### src/rtl/output_serializer_pkg.sv
// Shared types for the output serializer: emit FSM state,
// group metadata and the lane-clipping helper.
package output_serializer_pkg;

  localparam int LANES_PER_GROUP = 3;

  typedef enum logic {
    IDLE = 1'b0,
    EMIT = 1'b1
  } emit_state_e;

  typedef struct packed {
    logic [31:0] x;
    logic [31:0] y;
    logic [31:0] ch;
    logic [1:0]  nlanes;
  } grp_meta_t;

  // Lanes of a group that fall below the channel limit; 0 drops it.
  function automatic logic [1:0] clip_lanes(
    input logic [31:0] ch,
    input logic [31:0] nb
  );
    logic [31:0] rem;
    rem = nb - ch;
    if (ch >= nb) return 2'd0;
    if (rem >= 32'd3) return 2'd3;
    return rem[1:0];
  endfunction

endpackage

### src/rtl/output_serializer_group_fifo.sv
// Registered group FIFO: one entry per 3-lane group plus metadata,
// head entry read combinationally from storage.
module group_fifo
  import output_serializer_pkg::*;
#(
  parameter int DATA_WIDTH = 32,
  parameter int DEPTH      = 4,
  localparam int AW = $clog2(DEPTH),
  localparam int CW = $clog2(DEPTH) + 1,
  localparam int GW = LANES_PER_GROUP * DATA_WIDTH
) (
  input  logic          clk,
  input  logic          rst_in,
  input  logic          push_i,
  input  logic          pop_i,
  input  logic [GW-1:0] wdata_i,
  input  grp_meta_t     wmeta_i,
  output logic [GW-1:0] rdata_o,
  output grp_meta_t     rmeta_o,
  output logic [CW-1:0] count_o,
  output logic          full_o,
  output logic          empty_o
);

  typedef struct packed {
    logic [GW-1:0] data;
    grp_meta_t     meta;
  } entry_t;

  entry_t        mem_q [DEPTH];
  logic [AW-1:0] wptr_q, wptr_d;
  logic [AW-1:0] rptr_q, rptr_d;
  logic [CW-1:0] count_q, count_d;

  always_comb begin
    wptr_d  = wptr_q;
    rptr_d  = rptr_q;
    count_d = count_q;
    if (push_i) wptr_d = wptr_q + 1'b1;
    if (pop_i)  rptr_d = rptr_q + 1'b1;
    case ({push_i, pop_i})
      2'b10:   count_d = count_q + 1'b1;
      2'b01:   count_d = count_q - 1'b1;
      default: count_d = count_q;
    endcase
  end

  always_ff @(posedge clk) begin
    if (rst_in) begin
      wptr_q  <= '0;
      rptr_q  <= '0;
      count_q <= '0;
    end else begin
      wptr_q  <= wptr_d;
      rptr_q  <= rptr_d;
      count_q <= count_d;
    end
  end

  always_ff @(posedge clk) begin
    if (push_i) mem_q[wptr_q] <= '{data: wdata_i, meta: wmeta_i};
  end

  assign rdata_o = mem_q[rptr_q].data;
  assign rmeta_o = mem_q[rptr_q].meta;
  assign count_o = count_q;
  assign full_o  = (count_q == CW'(DEPTH));
  assign empty_o = (count_q == '0);

endmodule

### src/rtl/output_serializer.sv
// Buffers 3-lane output groups and serializes them one channel
// per word onto the host valid/ready handshake.
module output_serializer
  import output_serializer_pkg::*;
#(
  parameter int DATA_WIDTH         = 32,
  parameter int OUTPUT_NB_CHANNELS = 64,
  parameter int GROUP_FIFO_DEPTH   = 4
) (
  input  logic                                    clk,
  input  logic                                    rst_in,
  input  logic                                    in_valid,
  output logic                                    in_ready,
  input  logic [LANES_PER_GROUP*DATA_WIDTH-1:0]   in_data,
  input  logic [31:0]                             in_x,
  input  logic [31:0]                             in_y,
  input  logic [31:0]                             in_ch,
  output logic                                    out_valid,
  input  logic                                    out_ready,
  output logic [DATA_WIDTH-1:0]                   out_data,
  output logic [31:0]                             out_x,
  output logic [31:0]                             out_y,
  output logic [31:0]                             out_ch,
  output logic                                    fifo_empty,
  output logic                                    overflow
);

  localparam int CW = $clog2(GROUP_FIFO_DEPTH) + 1;
  localparam int GW = LANES_PER_GROUP * DATA_WIDTH;

  emit_state_e   state_q, state_d;
  logic [1:0]    lane_q, lane_d;
  logic          overflow_q;
  logic [1:0]    nlanes;
  grp_meta_t     wmeta, rmeta;
  logic [GW-1:0] rdata;
  logic [CW-1:0] count;
  logic          full, empty;
  logic          push, pop, fire, last;

  assign nlanes = clip_lanes(in_ch, 32'(OUTPUT_NB_CHANNELS));
  assign wmeta  = '{x: in_x, y: in_y, ch: in_ch, nlanes: nlanes};

  assign in_ready = !full;
  assign push     = in_valid && in_ready && (nlanes != 2'd0);
  assign fire     = (state_q == EMIT) && out_ready;
  assign last     = (lane_q == rmeta.nlanes - 2'd1);
  assign pop      = fire && last;

  group_fifo #(
    .DATA_WIDTH (DATA_WIDTH),
    .DEPTH      (GROUP_FIFO_DEPTH)
  ) u_fifo (
    .clk     (clk),
    .rst_in  (rst_in),
    .push_i  (push),
    .pop_i   (pop),
    .wdata_i (in_data),
    .wmeta_i (wmeta),
    .rdata_o (rdata),
    .rmeta_o (rmeta),
    .count_o (count),
    .full_o  (full),
    .empty_o (empty)
  );

  always_ff @(posedge clk) begin
    if (rst_in) begin
      state_q    <= IDLE;
      lane_q     <= 2'd0;
      overflow_q <= 1'b0;
    end else begin
      state_q    <= state_d;
      lane_q     <= lane_d;
      if (in_valid && !in_ready) overflow_q <= 1'b1;
    end
  end

  // Stay in EMIT across a pop if another group remains after this edge.
  always_comb begin
    state_d = state_q;
    lane_d  = lane_q;
    unique case (state_q)
      IDLE: begin
        if (!empty) begin
          state_d = EMIT;
          lane_d  = 2'd0;
        end
      end
      EMIT: begin
        if (fire) begin
          if (!last) begin
            lane_d = lane_q + 2'd1;
          end else begin
            lane_d = 2'd0;
            if (count == CW'(1) && !push) state_d = IDLE;
          end
        end
      end
      default: state_d = IDLE;
    endcase
  end

  always_comb begin
    out_valid = 1'b0;
    out_data  = '0;
    out_x     = '0;
    out_y     = '0;
    out_ch    = '0;
    if (state_q == EMIT) begin
      out_valid = 1'b1;
      out_x     = rmeta.x;
      out_y     = rmeta.y;
      out_ch    = rmeta.ch + 32'(lane_q);
      case (lane_q)
        2'd0:    out_data = rdata[0*DATA_WIDTH +: DATA_WIDTH];
        2'd1:    out_data = rdata[1*DATA_WIDTH +: DATA_WIDTH];
        2'd2:    out_data = rdata[2*DATA_WIDTH +: DATA_WIDTH];
        default: out_data = '0;
      endcase
    end
  end

  assign fifo_empty = empty;
  assign overflow   = overflow_q;

endmodule

### config.mk
export PLATFORM = ihp-sg13g2
export DESIGN_NAME = output_serializer
export DESIGN_NICKNAME = d
export VERILOG_FILES = /design/src/rtl/output_serializer_pkg.sv /design/src/rtl/output_serializer_group_fifo.sv /design/src/rtl/output_serializer.sv
export SDC_FILE = /design/constraint.sdc
export NUM_CORES = 1
export LEC_CHECK = 0
export BUFFER_PORTS_ARGS = -buffer_cell sg13g2_buf_2
export CAP_MARGIN = 20
export CORE_MARGIN = 20
export CORE_UTILIZATION = 40
export DETAILED_ROUTE_END_ITERATION = 10
export RECOVER_POWER = 50
export SYNTH_ARGS = -nofsm -noshare
export SYNTH_HDL_FRONTEND = slang
export SYNTH_SLANG_ARGS = --single-unit
### constraint.sdc
create_clock -name clk -period 4.44 [get_ports clk]
set_input_delay 0.222 -clock clk [delete_from_list [all_inputs] [get_ports clk]]
set_output_delay 0.222 -clock clk [all_outputs]
set_load 0.05 [all_outputs]
### ihp-sg13g2_excerpts/config.mk
# From ihp-sg13g2/config.mk (excerpt)
# A value set with ?= is a default, which the design's own settings replace.
export DONT_USE_CELLS += \
sg13g2_lgcp_1 \
sg13g2_sighold \
sg13g2_slgcp_1 \
sg13g2_dfrbp_2
export IO_PLACER_V ?= Metal2
export IO_PLACER_H ?= Metal3
export CORE_MARGIN ?= 17.5
export PLACE_DENSITY ?= 0.65
export MIN_ROUTING_LAYER    ?= Metal2
export MAX_ROUTING_LAYER    ?= Metal5
### ihp-sg13g2_excerpts/tech.lef
# From ihp-sg13g2/lef/sg13g2_tech.lef (excerpt)
LAYER Metal1
  TYPE ROUTING ;
  DIRECTION HORIZONTAL ;
  PITCH 0.42 ;
  WIDTH 0.16 ;
END Metal1
LAYER Metal2
  TYPE ROUTING ;
  DIRECTION VERTICAL ;
  PITCH 0.48 ;
  WIDTH 0.20 ;
END Metal2
LAYER Metal3
  TYPE ROUTING ;
  DIRECTION HORIZONTAL ;
  PITCH 0.42 ;
  WIDTH 0.20 ;
END Metal3
LAYER Metal4
  TYPE ROUTING ;
  DIRECTION VERTICAL ;
  PITCH 0.48 ;
  WIDTH 0.20 ;
END Metal4
LAYER Metal5
  TYPE ROUTING ;
  DIRECTION HORIZONTAL ;
  PITCH 0.42 ;
  WIDTH 0.20 ;
END Metal5
# From ihp-sg13g2/lef/sg13g2_stdcell.lef (excerpt)
SITE CoreSite
  CLASS CORE ;
  SIZE 0.48 BY 3.78 ;
END CoreSite
### ihp-sg13g2_excerpts/setRC.tcl
# From ihp-sg13g2/setRC.tcl (excerpt)
# Resistance in kohm and capacitance in pF, per um of wire. Final timing uses extracted values instead.
set_layer_rc -layer Metal2 -resistance 2.53519E-03 -capacitance 1.69121E-04
set_layer_rc -layer Metal3 -resistance 1.54329E-03 -capacitance 1.82832E-04
set_layer_rc -layer Metal4 -resistance 6.31424E-04 -capacitance 1.66454E-04
set_layer_rc -layer Metal5 -resistance 6.84051E-04 -capacitance 8.57431E-05
set_wire_rc -signal -resistance 2.07259E-03 -capacitance 1.73072E-04
set_wire_rc -clock -resistance 2.48603E-03 -capacitance 1.44812E-04
### ihp-sg13g2_excerpts/cells.lib
/* Excerpt of the cell library that the flow read, with its values unchanged. Cells: for some kinds
   of gate, the type with the most instances after synthesis (run 1). It also covers part of the
   worst setup path after layout (run 1). Delay tables are given for some arcs of that path.
   Everything else is left out. */
/* ihp-sg13g2/lib/sg13g2_stdcell_typ_1p20V_25C.lib */
library (sg13g2_stdcell_typ_1p20V_25C) {
  delay_model : table_lookup;
  capacitive_load_unit (1,pf);
  leakage_power_unit : "1pW";
  time_unit : "1ns";
  voltage_unit : "1V";
  input_threshold_pct_fall : 50;
  input_threshold_pct_rise : 50;
  nom_temperature : 25;
  nom_voltage : 1.2;
  output_threshold_pct_fall : 50;
  output_threshold_pct_rise : 50;
  slew_lower_threshold_pct_fall : 20;
  slew_lower_threshold_pct_rise : 20;
  slew_upper_threshold_pct_fall : 80;
  slew_upper_threshold_pct_rise : 80;
  operating_conditions (sg13g2_stdcell_typ_1p20V_25C) {
    process : 1;
    temperature : 25;
    voltage : 1.2;
  }
  lu_table_template (TIMING_DELAY_7x7ds1) {
    variable_1 : input_net_transition;
    variable_2 : total_output_net_capacitance;
  }
  cell (sg13g2_and2_1) {
    area : 9.072;
    cell_leakage_power : 137.61;
    pin (X) {
      direction : "output";
      function : "(A*B)";
      max_capacitance : 0.3;
    }
    pin (A) {
      direction : "input";
      capacitance : 0.00254256;
    }
    pin (B) {
      direction : "input";
      capacitance : 0.00253612;
    }
  }
  cell (sg13g2_buf_1) {
    area : 7.2576;
    cell_leakage_power : 110.317;
    pin (X) {
      direction : "output";
      function : "A";
      max_capacitance : 0.3;
      timing () {
        related_pin : "A";
        timing_sense : positive_unate;
        timing_type : combinational;
        cell_rise (TIMING_DELAY_7x7ds1) {
          index_1 ("0.0186, 0.0966, 0.174, 0.3294, 0.6408, 1.263, 2.5074");
          index_2 ("0.001, 0.0234, 0.039, 0.0648, 0.108, 0.18, 0.3");
          values ( \
            "0.0497009, 0.115315, 0.158891, 0.230819, 0.350969, 0.551218, 0.884669", \
            "0.0829743, 0.149228, 0.192875, 0.26469, 0.385024, 0.585176, 0.91895", \
            "0.103788, 0.170779, 0.214343, 0.286279, 0.406452, 0.606907, 0.940268", \
            "0.132908, 0.202704, 0.246186, 0.317797, 0.437829, 0.63809, 0.971759", \
            "0.172056, 0.249008, 0.292117, 0.363637, 0.483223, 0.683356, 1.01661", \
            "0.224761, 0.315172, 0.358203, 0.429152, 0.5489, 0.747993, 1.08054", \
            "0.295565, 0.406667, 0.45348, 0.525325, 0.64542, 0.845755, 1.1786" \
          );
        }
      }
    }
    pin (A) {
      direction : "input";
      capacitance : 0.00226339;
    }
  }
  cell (sg13g2_dfrbpq_1) {
    area : 48.9888;
    cell_leakage_power : 510.516;
    pin (Q) {
      direction : "output";
      function : "IQ";
      max_capacitance : 0.3;
      timing () {
        related_pin : "CLK";
        timing_sense : non_unate;
        timing_type : rising_edge;
        cell_rise (TIMING_DELAY_7x7ds1) {
          index_1 ("0.0186, 0.0966, 0.174, 0.3294, 0.6408, 1.263, 2.5074");
          index_2 ("0.001, 0.0234, 0.039, 0.0648, 0.108, 0.18, 0.3");
          values ( \
            "0.156312, 0.221556, 0.264872, 0.336742, 0.456284, 0.655461, 0.98727", \
            "0.193883, 0.259702, 0.303134, 0.374646, 0.494267, 0.693571, 1.02603", \
            "0.219552, 0.28525, 0.328671, 0.400172, 0.519756, 0.718981, 1.05283", \
            "0.258003, 0.323679, 0.367198, 0.438686, 0.558207, 0.75734, 1.0894", \
            "0.313349, 0.378983, 0.422406, 0.494019, 0.613563, 0.812697, 1.14462", \
            "0.389671, 0.455303, 0.498808, 0.570266, 0.689911, 0.889149, 1.22102", \
            "0.492522, 0.55849, 0.601935, 0.673454, 0.793027, 0.992345, 1.32417" \
          );
        }
      }
    }
    pin (CLK) {
      direction : "input";
      capacitance : 0.00276968;
    }
    pin (D) {
      direction : "input";
      capacitance : 0.00141962;
    }
    pin (RESET_B) {
      direction : "input";
      capacitance : 0.00508666;
    }
    ff (IQ,IQN) {
      clear : "RESET_B'";
      clocked_on : "CLK";
      next_state : "D";
    }
  }
  cell (sg13g2_mux2_1) {
    area : 18.144;
    cell_leakage_power : 246.339;
    pin (X) {
      direction : "output";
      function : "(!S*A0)+(S*A1)";
      max_capacitance : 0.3;
    }
    pin (A0) {
      direction : "input";
      capacitance : 0.00278055;
    }
    pin (A1) {
      direction : "input";
      capacitance : 0.00288461;
    }
    pin (S) {
      direction : "input";
      capacitance : 0.00505031;
    }
  }
  cell (sg13g2_nor2b_1) {
    area : 9.072;
    cell_leakage_power : 130.258;
    pin (Y) {
      direction : "output";
      function : "!(A+!B_N)";
      max_capacitance : 0.3;
    }
    pin (A) {
      direction : "input";
      capacitance : 0.00292348;
    }
    pin (B_N) {
      direction : "input";
      capacitance : 0.00226593;
    }
  }
  cell (sg13g2_nor3_1) {
    area : 9.072;
    pin (Y) {
      direction : "output";
      function : "!(A+B+C)";
      max_capacitance : 0.3;
      timing () {
        related_pin : "A";
        timing_sense : negative_unate;
        timing_type : combinational;
        cell_rise (TIMING_DELAY_7x7ds1) {
          index_1 ("0.0186, 0.0966, 0.174, 0.3294, 0.6408, 1.263, 2.5074");
          index_2 ("0.001, 0.0234, 0.039, 0.0648, 0.108, 0.18, 0.3");
          values ( \
            "0.0767666, 0.275602, 0.412142, 0.637529, 1.01487, 1.64369, 2.69153", \
            "0.10234, 0.302984, 0.439952, 0.666129, 1.04405, 1.67329, 2.72087", \
            "0.117871, 0.324683, 0.461865, 0.68812, 1.06613, 1.6956, 2.74491", \
            "0.138629, 0.36402, 0.503558, 0.730314, 1.10864, 1.73853, 2.78774", \
            "0.162883, 0.429912, 0.579687, 0.813857, 1.19485, 1.82446, 2.87327", \
            "0.189889, 0.530382, 0.701577, 0.958264, 1.3575, 1.99605, 3.04455", \
            "0.23146, 0.67351, 0.885641, 1.18532, 1.63072, 2.31122, 3.38852" \
          );
        }
      }
    }
    pin (A) {
      direction : "input";
      capacitance : 0.00301098;
    }
    pin (B) {
      direction : "input";
      capacitance : 0.00302226;
    }
    pin (C) {
      direction : "input";
      capacitance : 0.00289876;
    }
  }
}
-- Word-level counts from Yosys, hierarchy flattened
Memories as Yosys holds them, arrays and structs flattened. A register that Yosys moved wholly into a read port is not among the register bits.
Cells that the tools add are included.
- bits in registers: 11
- memory bits (writable): 776
- bits of input ports: 196
- logic and storage cells: 67
- memories kept: 1
- memory list (name ; depth ; width ; rd ports ; clocked after memory_dff ; write ports ; RTL line ; RTL):
    u_fifo.mem_q ; 4 ; 194 ; 1 ; 1 ; 1 ; output_serializer_group_fifo.sv:30 ; entry_t mem_q [DEPTH];
- add/subtract/negate cells: 8
- order comparisons: 2
- eq/ne operators: 9
- muxes and demuxes: 27
- bitwise operators: 1
- reduce and logical (&&, ||, !) cells: 13
- operators by type and width (cell ; number):
    32-bit two-way mux ; 4
    32-bit one-hot mux with 3 select lines ; 1
    32-bit by 2-bit adder with 32-bit output ; 1
    32-bit by 2-bit >= comparator with 1-bit output, second input constant ; 1
    32-bit by 7-bit >= comparator with 1-bit output, second input constant ; 1
    7-bit by 32-bit subtractor with 32-bit output, first input constant ; 1
    2-bit two-way mux ; 9
    1-bit two-way mux ; 10
    2-bit by 1-bit adder with 2-bit output, second input constant ; 3
    1-bit logical AND ; 6
    3-bit one-hot mux with 2 select lines ; 1
    2-bit by 1-bit equality test with 1-bit output, second input constant ; 2
    2-bit equality test, second input constant ; 2
    2-bit one-hot mux with 2 select lines ; 1
    2-bit nonzero test ; 2
    3-bit by 1-bit adder with 3-bit output, second input constant ; 1
    3-bit by 1-bit equality test with 1-bit output, second input constant ; 1
    3-bit equality test, second input constant ; 1
    3-bit zero test ; 1
    3-bit by 1-bit subtractor with 3-bit output, second input constant ; 1
    2-bit equality test ; 1
    1-bit zero test ; 2
    2-bit zero test ; 1
    2-bit by 1-bit != test with 1-bit output, second input constant ; 1
    other kinds (5) ; 5

-- Logic depth before layout (Yosys ltp)
Gate-level depths: netlist (run 1).
- depth after elaboration: 14
- mapped depth: 10
- mapped depth without buffers: 6

-- Modules after synthesis
From an unflattened synthesis (run 1), not the netlist that was laid out.
- cell total of the unflattened synthesis: 2323
- area, all modules: 68548.5 um^2
- modules (own cells, without submodules) (module ; times used ; cells an instance ; area an instance (um^2)):
    group_fifo ; 1 ; 1929 ; 64373.1
    output_serializer ; 1 ; 394 ; 4175.4

-- Worst setup path before layout (run 1)
OpenSTA, ideal clock, no wires.
- kind: reg-to-output
- start: reg with a tool-made name
- end: out out_ch[31]
- arrival time: 1602 ps
- path slack: 2616 ps
- stages on the path, launching flop included: 11
- path buffers: 4
- path through: dfrbpq_1 -> buf_8 -> buf_16 -> mux4_1 -> and4_1 -> and4_1 -> buf_4 -> nand4_1 -> buf_4 -> nor3_1 -> mux2_1
- RTL lines (what ; RTL line ; RTL):
    end, declared ; output_serializer.sv:23 ; output logic [31:0] out_ch,

-- Cells and area after synthesis (run 1), for the excerpt's cell types
- instances and area (cell type ; number ; total area (um^2)):
    dfrbpq_1 ; 789 ; 38652.2
    mux2_1 ; 703 ; 12755.2
    and2_1 ; 204 ; 1850.7
    buf_1 ; 63 ; 457.2
    nor2b_1 ; 40 ; 362.9
    nor3_1 ; 5 ; 45.4
    types not in the excerpt (26) ; 550 ; 12944.4
    total ; 2354 ; 67067.9

-- Cell delays on the worst setup path of the routed design (run 1)
With extracted wires. A load is pins plus wire; the timer also models wire resistance, so a delay can differ from the table's value at that load.
- kind: reg-to-output
- clock arrival at the launching flip-flop: 0.3443 ns
- arcs (cell type ; pins ; transitions ; input wire delay (ns) ; input slew (ns) ; fanout ; load (pF) ; arc delay (ns)):
    dfrbpq_1 ; CLK->Q ; rise->rise ; 0.0000 ; 0.0247 ; 6 ; 0.0442 ; 0.2815
    buf_1 ; A->X ; rise->rise ; 0.0005 ; 0.1839 ; 8 ; 0.0886 ; 0.3532
    mux4_1 ; S0->X ; rise->rise ; 0.0001 ; 0.3635 ; 5 ; 0.0439 ; 0.3837
    a22oi_1 ; B1->Y ; rise->fall ; 0.0011 ; 0.1915 ; 1 ; 0.0036 ; 0.0978
    nor3_1 ; A->Y ; fall->rise ; 0.0000 ; 0.0733 ; 8 ; 0.0600 ; 0.6132
    nand4_1 ; B->Y ; rise->fall ; 0.0036 ; 0.7595 ; 5 ; 0.0319 ; 0.5660
    nor3_1 ; A->Y ; fall->rise ; 0.0011 ; 0.4543 ; 1 ; 0.0065 ; 0.2074
    mux2_1 ; S->X ; rise->fall ; 0.0000 ; 0.1509 ; 1 ; 0.0041 ; 0.1959
    buf_2 ; A->X ; fall->fall ; 0.0000 ; 0.0378 ; 1 ; 0.0532 ; 0.1384
- arrival time: 3.1888 ns
- data required time: 4.2180 ns
- path slack: 1.0292 ns

==> results_dict.tcl, run 1 <==
set metrics [dict create \
    yosysWarnings 1 \
    sw_frac_of_total_pct 14.2 \
    grt_pass1_vias 23800 \
    vias_per_cell 5.59 \
    status "finished with violations" \
    antenna_found_initial 0 \
    dr_wl_metal3_um 55700 \
    setup_viol 0 \
    pre_cts_ws_ns 1.54 \
    drt_wl_total_um 119000 \
    setup_ws_ns 1.03 \
    tightest_slew_ns 0.759 \
    ys_seq_area_share_pct 57.6 \
    grt_pass1_wl_um 178000 \
    hold_class "in2reg" \
    tns_ns 0 \
    h-tree-depth 4 \
    die_y_um 449 \
    yosysTopAreaCellShare_pct 57.6 \
    cp-end-kind "primary output" \
    wl_metal2_um 62000 \
    via_count 21000 \
    drive_gt1_share_pct 11.4 \
    fin_worst_skew_ns 0.0153 \
    p_leak_nw 5810 \
    mostFrequentLayoutCells "dfrbpq_1 (789), tiehi (789), mux2_1 (703)" \
    pwr-share-comb_pct 1.5 \
    syn-cell-area_um2 67100 \
    overflow 0 \
    crit_fanout 8 \
    drtPass1Iterations 5 \
    stdcell_area_um2 81500 \
    row_count 107 \
    track_usage_pct 7.50 \
    port_buffers 327 \
    p_switching_mw 2.30 \
    io_pins 328 \
    ys_ff_latch 789 \
    dp_hpwl_um 90400 \
    cts_resized 0 \
    arrival_ns 3.19 \
    period_share_pct 76.8 \
    utilization_pct 49.3 \
    synth_cells 2354 \
    yosys.area.top_type "dfrbpq_1" \
    synth.distinct_cells 32 \
    syn_area_per_cell_um2 28.5 \
    hold_buffers 80 \
    hold_path_depth 2 \
    core_area_um2 165000 \
    peakVddDrop_uv 3820 \
    cp.required_ns 4.22 \
    clk_pin_slew_ns 0.03 \
    top_layer "Metal4" \
    max_slew_margin_pct 69.7 \
    final_cells 3766 \
    postCtsSetupRepairBufs 0 \
    die_x_um 449 \
    dr_wl_metal4_um 941 \
    p_clk_share_pct 39.3 \
    max_freq_ghz 0.293 \
    r2r_setup_slack_ns 2.08 \
    seq_power_share_pct 59.2 \
    wl_per_cell_um 31.5 \
    finalHoldViolations 0 \
    initial_core_util_pct 40.5 \
    antenna_left 0 \
    maxCapViolCount 0 \
    drc 0 \
    whs_ns 0.0852 \
    cts_tree "done" \
    critical_path_class "reg2out" \
    yosys-top-cells-area "dfrbpq_1 (58%), mux2_1 (19%), mux4_1 (11%)" \
    cts.sinks 789 \
    place_inst 3520 \
    r2r_cells 8 \
    cts_root_buf "buf_16" \
    die_area_um2 202000 \
    cts_buffers 116 \
    placed_area_um2 73900 \
    violations "max-fanout violations" \
    clock_path_buffers 3 \
    dr.first_iter.drc_count 701 \
    num_tap_cells 0 \
    grt_max_degree 17 \
    power.density_nw_per_um2 200 \
    clock_latency_ns 0.36 \
    report.final.slew_viol_count 0 \
    period_minus_slack_ns 3.41 \
    total_power_mw 16.3 \
    nNetsFinal 3950 \
    syn2layout_area_growth_pct 21.6 \
    gp_congestion 0.523 \
    rsz0062_at_grt "false" \
    n_antenna_cell 0 \
    p_int_mw 14.0 \
    drv_fanout 1 \
    start_kind "flop" \
]
## power groups by stage
stage	logic (mW)	registers (mW)	clock network (mW)
after floorplan	0.0745	9.71	0
after global placement	0.176	9.71	0
after detailed placement	0.176	9.71	0
after CTS	0.221	9.63	6.46
after global routing	0.284	9.62	6.70
final	0.251	9.63	6.39
## path summary, 6_finish.rpt
kind,endpoint,from
worst max-delay path,out_ch[31],flop
worst min-delay path,u_fifo.mem_q[1][156]$_DFFE_PP_,in_data[58]
worst max register to register,u_fifo.mem_q[1][118]$_DFFE_PP_,u_fifo.count_o[0]$_SDFFE_PP0P_
worst min register to register,u_fifo.mem_q[3][32]$_DFFE_PP_,u_fifo.mem_q[3][32]$_DFFE_PP_
## cells in the mapped netlist
library cell and count:
and4_1 12, mux4_1 194, nor3_1 5, nand3_1 17, a221oi_1 2, nor2_1 21, a21o_1 3, xor2_1 4
dfrbpq_1 789, buf_8 28, and2_1 204, and3_1 8, nand3b_1 1, nor4_1 5, buf_2 27, o21ai_1 17
nand2b_1 2, buf_4 36, nor4_2 1, nor3_2 1, a22oi_1 36, mux2_1 703, inv_1 11, tiehi 1
buf_1 63, xnor2_1 25, a21oi_1 10, nand4_1 17, buf_16 40, nand2_1 29, or2_1 2, nor2b_1 40
## kinds of logic (layout without fill, tap and decap cells)
logic type	count (synthesis)	count (layout)	synth area share (%)
flops	789	789	57.6
compound gates	68	68	1.05
mux	897	897	30.0
simple gates	365	365	5.04
xor+xnor	29	29	0.628
buf+inv	205	829	5.61
other cells	1	789	0.0108
## per-layer routing
layer,vias to the layer above,global-route usage (%)
Metal3,103,12.9
Metal5,-,0
Metal4,0,0.0205
Metal1,11500,-
Metal2,9462,17.5
## critical path: stages, from the launching register on
cell      delay [ns]
dfrbpq_1        0.28
buf_1           0.35
mux4_1          0.38
a22oi_1         0.10
nor3_1          0.61
nand4_1         0.57
nor3_1          0.21
mux2_1          0.20
buf_2           0.14
## state kept, by name, summed over array words and instances, names as in the netlist, named ones only
name / flops
u_fifo.wptr_q: 2
overflow: 1
state_q: 1
u_fifo.mem_q: 776
lane_q: 2
u_fifo.count_o: 3
u_fifo.rptr_q: 2
## final cells by class
class | count | area (µm²)
Inverter | 11 | 59.9
Sequential cell | 789 | 38700
Clock buffer | 130 | 5880
Timing Repair Buffer | 688 | 6590
Multi-Input combinational cell | 1359 | 24600
Fill cell | 8843 | 83900
Tie cell | 789 | 5730
Power figures use the tool's default switching activity.
==> run 2: changes to the inputs <==
clock period = 3.4 ns   (was 4.44 ns; I/O delays follow)
==> results_dict.tcl, run 2 (synthesis results as in run 1) <==
set metrics [dict create \
    tightest_slew_ns 0.762 \
    period_share_pct 87.6 \
    cts_tree "done" \
    regMostFlops "u_fifo.mem_q" \
    drv_fanout 1 \
    critical_path_class "reg2out" \
    p_switching_mw 3.01 \
    gp_congestion 0.524 \
    crit_fanout 8 \
    stdcell_area_um2 82500 \
    sw_frac_of_total_pct 14.1 \
    status "finished with violations" \
    finalHoldViolations 0 \
    wl_per_cell_um 31.9 \
    num_tap_cells 0 \
    cp-end-kind "primary output" \
    clock_path_buffers 3 \
    p_clk_share_pct 39.1 \
    pwr-share-comb_pct 1.7 \
    cts_root_buf "buf_16" \
    seq_power_share_pct 59.1 \
    report.final.slew_viol_count 0 \
    nFillCells 8719 \
    fin_worst_skew_ns 0.0323 \
    final_cells 3822 \
    postCtsSetupRepairBufs 0 \
    multi_input_area_um2 24600 \
    grt_pass1_wl_um 183000 \
    peakVddDrop_uv 5530 \
    seq_area_um2 38700 \
    p_leak_nw 5780 \
    critical_path.top_delay_family "buffers and inverters" \
    max_slew_margin_pct 69.6 \
    cp.required_ns 3.23 \
    max_freq_ghz 0.336 \
    slowest_stage "buf_1" \
    drt_wl_total_um 122000 \
    setup_ws_ns 0.421 \
    antenna_found_initial 1 \
    h-tree-depth 4 \
    n_antenna_cell 0 \
    track_usage_pct 7.72 \
    dr.first_iter.drc_count 661 \
    dp_hpwl_um 92400 \
    cpPeakStageDelay_ns 0.39 \
    placed_area_um2 73900 \
    total_power_mw 21.3 \
    start_kind "flop" \
    hp-start "in_ch[6]" \
    vias_per_cell 5.59 \
    place_inst 3523 \
    power.density_nw_per_um2 258 \
    utilization_pct 49.9 \
    hold_class "in2reg" \
    io_pins 328 \
    arrival_ns 2.81 \
    drtPass1Iterations 5 \
    drive_gt1_share_pct 11.8 \
    largest_reg_flops 776 \
    antenna_left 0 \
    syn2layout_area_growth_pct 23.0 \
    period_minus_slack_ns 2.98 \
    drc 0 \
    die_area_um2 202000 \
    mostFrequentLayoutCells "dfrbpq_1 (789), tiehi (789), mux2_1 (703)" \
    row_count 107 \
    grt_max_degree 17 \
    cp_num_buf_inv 5 \
    cts_buffers 116 \
    clock_latency_ns 0.37 \
    cp_common_cell "buf_1" \
    r2r_setup_slack_ns 0.84 \
    core_area_um2 165000 \
    rsz0062_at_grt "false" \
    clk_pin_slew_ns 0.03 \
    die_y_um 449 \
    violations "max-fanout violations" \
    tns_ns 0 \
    nNetsFinal 4006 \
    via_count 21300 \
    maxCapViolCount 0 \
    setup_viol 0 \
    cp_cell_sequence "buf_1, buf_2, buf_1, buf_1, mux4_1, mux2_1, a22oi_1, nor2b_1, buf_2" \
    whs_ns 0.196 \
    initial_core_util_pct 40.5 \
    grt_pass1_vias 24100 \
    die_x_um 449 \
    p_int_mw 18.3 \
    overflow 0 \
    cts.sinks 789 \
    port_buffers 327 \
    pre_cts_ws_ns 0.871 \
]
-- run 2: final timing paths --
| kind | to | cells past startpoint |
|---|---|---|
| max reg2reg | u_fifo.count_o[1]$_SDFFE_PP0P_ | 8 |
| min | u_fifo.mem_q[0][1]$_DFFE_PP_ | 4 |
| max | out_data[0] | 9 |
| min reg2reg | u_fifo.mem_q[1][33]$_DFFE_PP_ | 1 |
-- run 2: layer usage --
| layer | wire [µm] | GRT usage, % | vias to the layer above | part of all wire, % |
|---|---|---|---|---|
| Metal5 | 6 | 0 | - | 0.0049 |
| Metal2 | 64100 | 18.0 | 9683 | 53 |
| Metal1 | - | - | 11600 | - |
| Metal3 | 57100 | 13.3 | 85 | 47 |
| Metal4 | 568 | 0 | 2 | 0.47 |
-- run 2: what timing repair did --
item	4_1_cts	5_1_grt
resized for setup	0	0
setup endpoints to repair	0	0
hold endpoints to repair	658	3
hold buffers	167	2
-- run 2: layout make-up --
class	count	share of cell area, %
Sequential cell	789	46.9
Multi-Input combinational cell	1359	29.9
Timing Repair Buffer	744	9.11
Clock buffer	130	7.12
Tie cell	789	6.94
Inverter	11	0.0726
-- run 2: power by group through the flow --
stage          Clock [mW]  Combinational (mW)  Sequential (mW)
2_1_floorplan           0              0.0972             12.7
3_5_place_dp            0               0.232             12.7
5_1_grt              8.73               0.415             12.6
6_report             8.32               0.370             12.6
4_1_cts              8.41               0.357             12.6
3_3_place_gp            0               0.231             12.7
-- run 2: worst reg2reg max path: stages (launching register included) --
cell and delay (ns):
dfrbpq_1 0.31, buf_1 0.38, buf_1 0.46, mux4_1 0.37, xnor2_1 0.23, mux2_1 0.27
a21oi_1 0.15, a22oi_1 0.12, mux2_1 0.14
==> run 3: changes to the inputs <==
ABC_AREA = 1   (was unset)
==> results_dict.tcl, run 3 <==
set metrics [dict create \
    finalHoldViolations 0 \
    num_tap_cells 0 \
    synth.distinct_cells 36 \
    cts_buffers 116 \
    cp.required_ns 3.23 \
    final_common_cell "o21ai_1" \
    grt_pass1_wl_um 221000 \
    nNetsFinal 6076 \
    wl_per_cell_um 24.9 \
    cts_root_buf "buf_16" \
    gp_congestion 0.520 \
    port_buffers 327 \
    antenna_found_initial 2 \
    largest_reg_flops 776 \
    clock_path_buffers 3 \
    clock_latency_ns 0.36 \
    period_share_pct 90.2 \
    yosys-top-cells-area "dfrbpq_1 (57%), o21ai_1 (12%), nand2_1 (8.2%)" \
    syn2layout_area_growth_pct 24.6 \
    sw_frac_of_total_pct 14.5 \
    drc 0 \
    max_slew_margin_pct 78.9 \
    p_switching_mw 3.07 \
    arrival_ns 2.90 \
    report.final.slew_viol_count 0 \
    power.density_nw_per_um2 250 \
    die_y_um 452 \
    die_x_um 452 \
    overflow 0 \
    synth_top_flop_cell "dfrbpq_1" \
    die_area_um2 205000 \
    hp-start "in_data[68]" \
    yosys.area.top_type "dfrbpq_1" \
    dp_hpwl_um 114000 \
    pwr-share-comb_pct 1.7 \
    clk_pin_slew_ns 0.03 \
    fin_worst_skew_ns 0.0173 \
    yosysWarnings 1 \
    track_usage_pct 9.05 \
    via_count 32000 \
    synth_most_common_cell "o21ai_1" \
    p_clk_share_pct 39.4 \
    setup_viol 0 \
    n_antenna_cell 0 \
    dr.first_iter.drc_count 1414 \
    whs_endpoint "u_fifo.mem_q[3][166]$_DFFE_PP_" \
    regMostFlops "u_fifo.mem_q" \
    yosysTopAreaCellShare_pct 56.8 \
    cp-end-kind "primary output" \
    hold_path_depth 3 \
    r2r_end "u_fifo.mem_q[1][166]$_DFFE_PP_" \
    grt_pass1_vias 32200 \
    max_freq_ghz 0.326 \
    crit_fanout 7 \
    h-tree-depth 4 \
    ys_ff_latch 789 \
    io_pins 328 \
    syn_area_per_cell_um2 15.4 \
    p_int_mw 18.1 \
    antenna_left 0 \
    core_area_um2 168000 \
    initial_core_util_pct 40.5 \
    seq_power_share_pct 58.9 \
    grt_max_degree 17 \
    drv_fanout 1 \
    ys_seq_area_share_pct 56.8 \
    violations "max-fanout violations" \
    drive_gt1_share_pct 7.03 \
    hold_class "in2reg" \
    drtPass1Iterations 4 \
    start_kind "flop" \
    tns_ns 0 \
    cts.sinks 789 \
    r2r_cells 12 \
    mostFrequentLayoutCells "o21ai_1 (874), tiehi (789), dfrbpq_1 (788)" \
    vias_per_cell 5.43 \
    critical_path_class "reg2out" \
    row_count 108 \
    maxCapViolCount 0 \
    tightest_slew_ns 0.529 \
    synth.top_cells.by_count "o21ai_1 (874), dfrbpq_1 (789), nand2_1 (767)" \
    p_leak_nw 5630 \
    period_minus_slack_ns 3.07 \
    r2r_setup_slack_ns 1.13 \
    syn-cell-area_um2 68000 \
    peakVddDrop_uv 9990 \
    rr_startpoint "u_fifo.count_o[0]$_SDFFE_PP0P_" \
    drt_wl_total_um 147000 \
    utilization_pct 50.4 \
    cts_tree "done" \
    status "finished with violations" \
    synth_cells 4412 \
]
-- run 3: logic make-up after synthesis --
| family | share of synthesized area [%] |
|---|---|
| other | 0.0107 |
| AOI/OAI and AO/OA | 17.2 |
| muxes | 0.0533 |
| buffers and inverters | 7.30 |
| DFF | 56.8 |
| and+or+nand+nor | 18.6 |
| xor gates and xnor gates | 0.0427 |
-- run 3: worst max path at each step --
stage / to / slack, ns
after floorplan: out_ch[28] / 0.80
after global placement: out_ch[31] / 0.45
after detailed placement: out_ch[31] / 0.33
after CTS: out_ch[31] / 0.03
after global routing: out_ch[31] / -0.002
final: out_ch[31] / 0.33
-- run 3: power by group through the flow --
stage          registers [mW]  clock network, mW  logic (mW)
2_1_floorplan            12.6                  0       0.147
3_3_place_gp             12.6                  0       0.286
3_5_place_dp             12.6                  0       0.285
4_1_cts                  12.5               8.43       0.337
5_1_grt                  12.5               8.77       0.403
6_report                 12.5               8.34       0.354
-- run 3: timing repair --
item / CTS / global route
pin swaps: 1 / 6
hold buffers: 71 / 7
setup buffers: 2 / 6
setup endpoints to repair: 4 / 14
endpoints found under the hold margin: 213 / 11
gates resized for setup: 0 / 15
-- run 3: stage by stage --
stage	cell area, µm²	hold slack [ns]	power, mW	worst slack [ns]	instances
3_3_place_gp	77700	0.263	12.8	0.450	5676
5_1_grt	84800	0.000503	21.6	-0.00234	5893
6_report	84800	0.0739	21.1	0.334	5893
2_1_floorplan	73700	0.229	12.7	0.796	5200
4_1_cts	84700	0.000567	21.2	0.0277	5880
3_5_place_dp	77700	0.265	12.8	0.329	5676
-- run 3: cell type report --
cell class	count	area (µm²)
Fill cell	9740	83400
Clock buffer	129	5850
Sequential cell	789	38700
Tie cell	789	5730
Clock inverter	2	12.7
Inverter	440	2410
Multi-Input combinational cell	2854	24400
Timing Repair Buffer	890	7680
-- run 3: routing by layer --
metal	up-vias	routed length [µm]	global-route usage [%]
Metal1	17100	-	-
Metal2	14300	77900	21.9
Metal3	559	65800	15.0
Metal4	4	3220	0.0305
Metal5	-	14	0
-- run 3: critical path, stage by stage (launching register included) --
cell	delay, ns
dfrbpq_2	0.24
inv_8	0.04
buf_1	0.13
nand2_1	0.09
nand3_1	0.05
nand2_1	0.05
nor2_1	0.09
a21oi_2	0.07
nor3_2	0.12
nand4_1	0.19
nor3_2	0.19
nand4_1	0.12
buf_2	0.13
nor3_2	0.18
nand4_1	0.14
buf_4	0.12
nor3_2	0.13
nand3_1	0.17
nand2_2	0.05
nor2b_2	0.10
buf_4	0.13
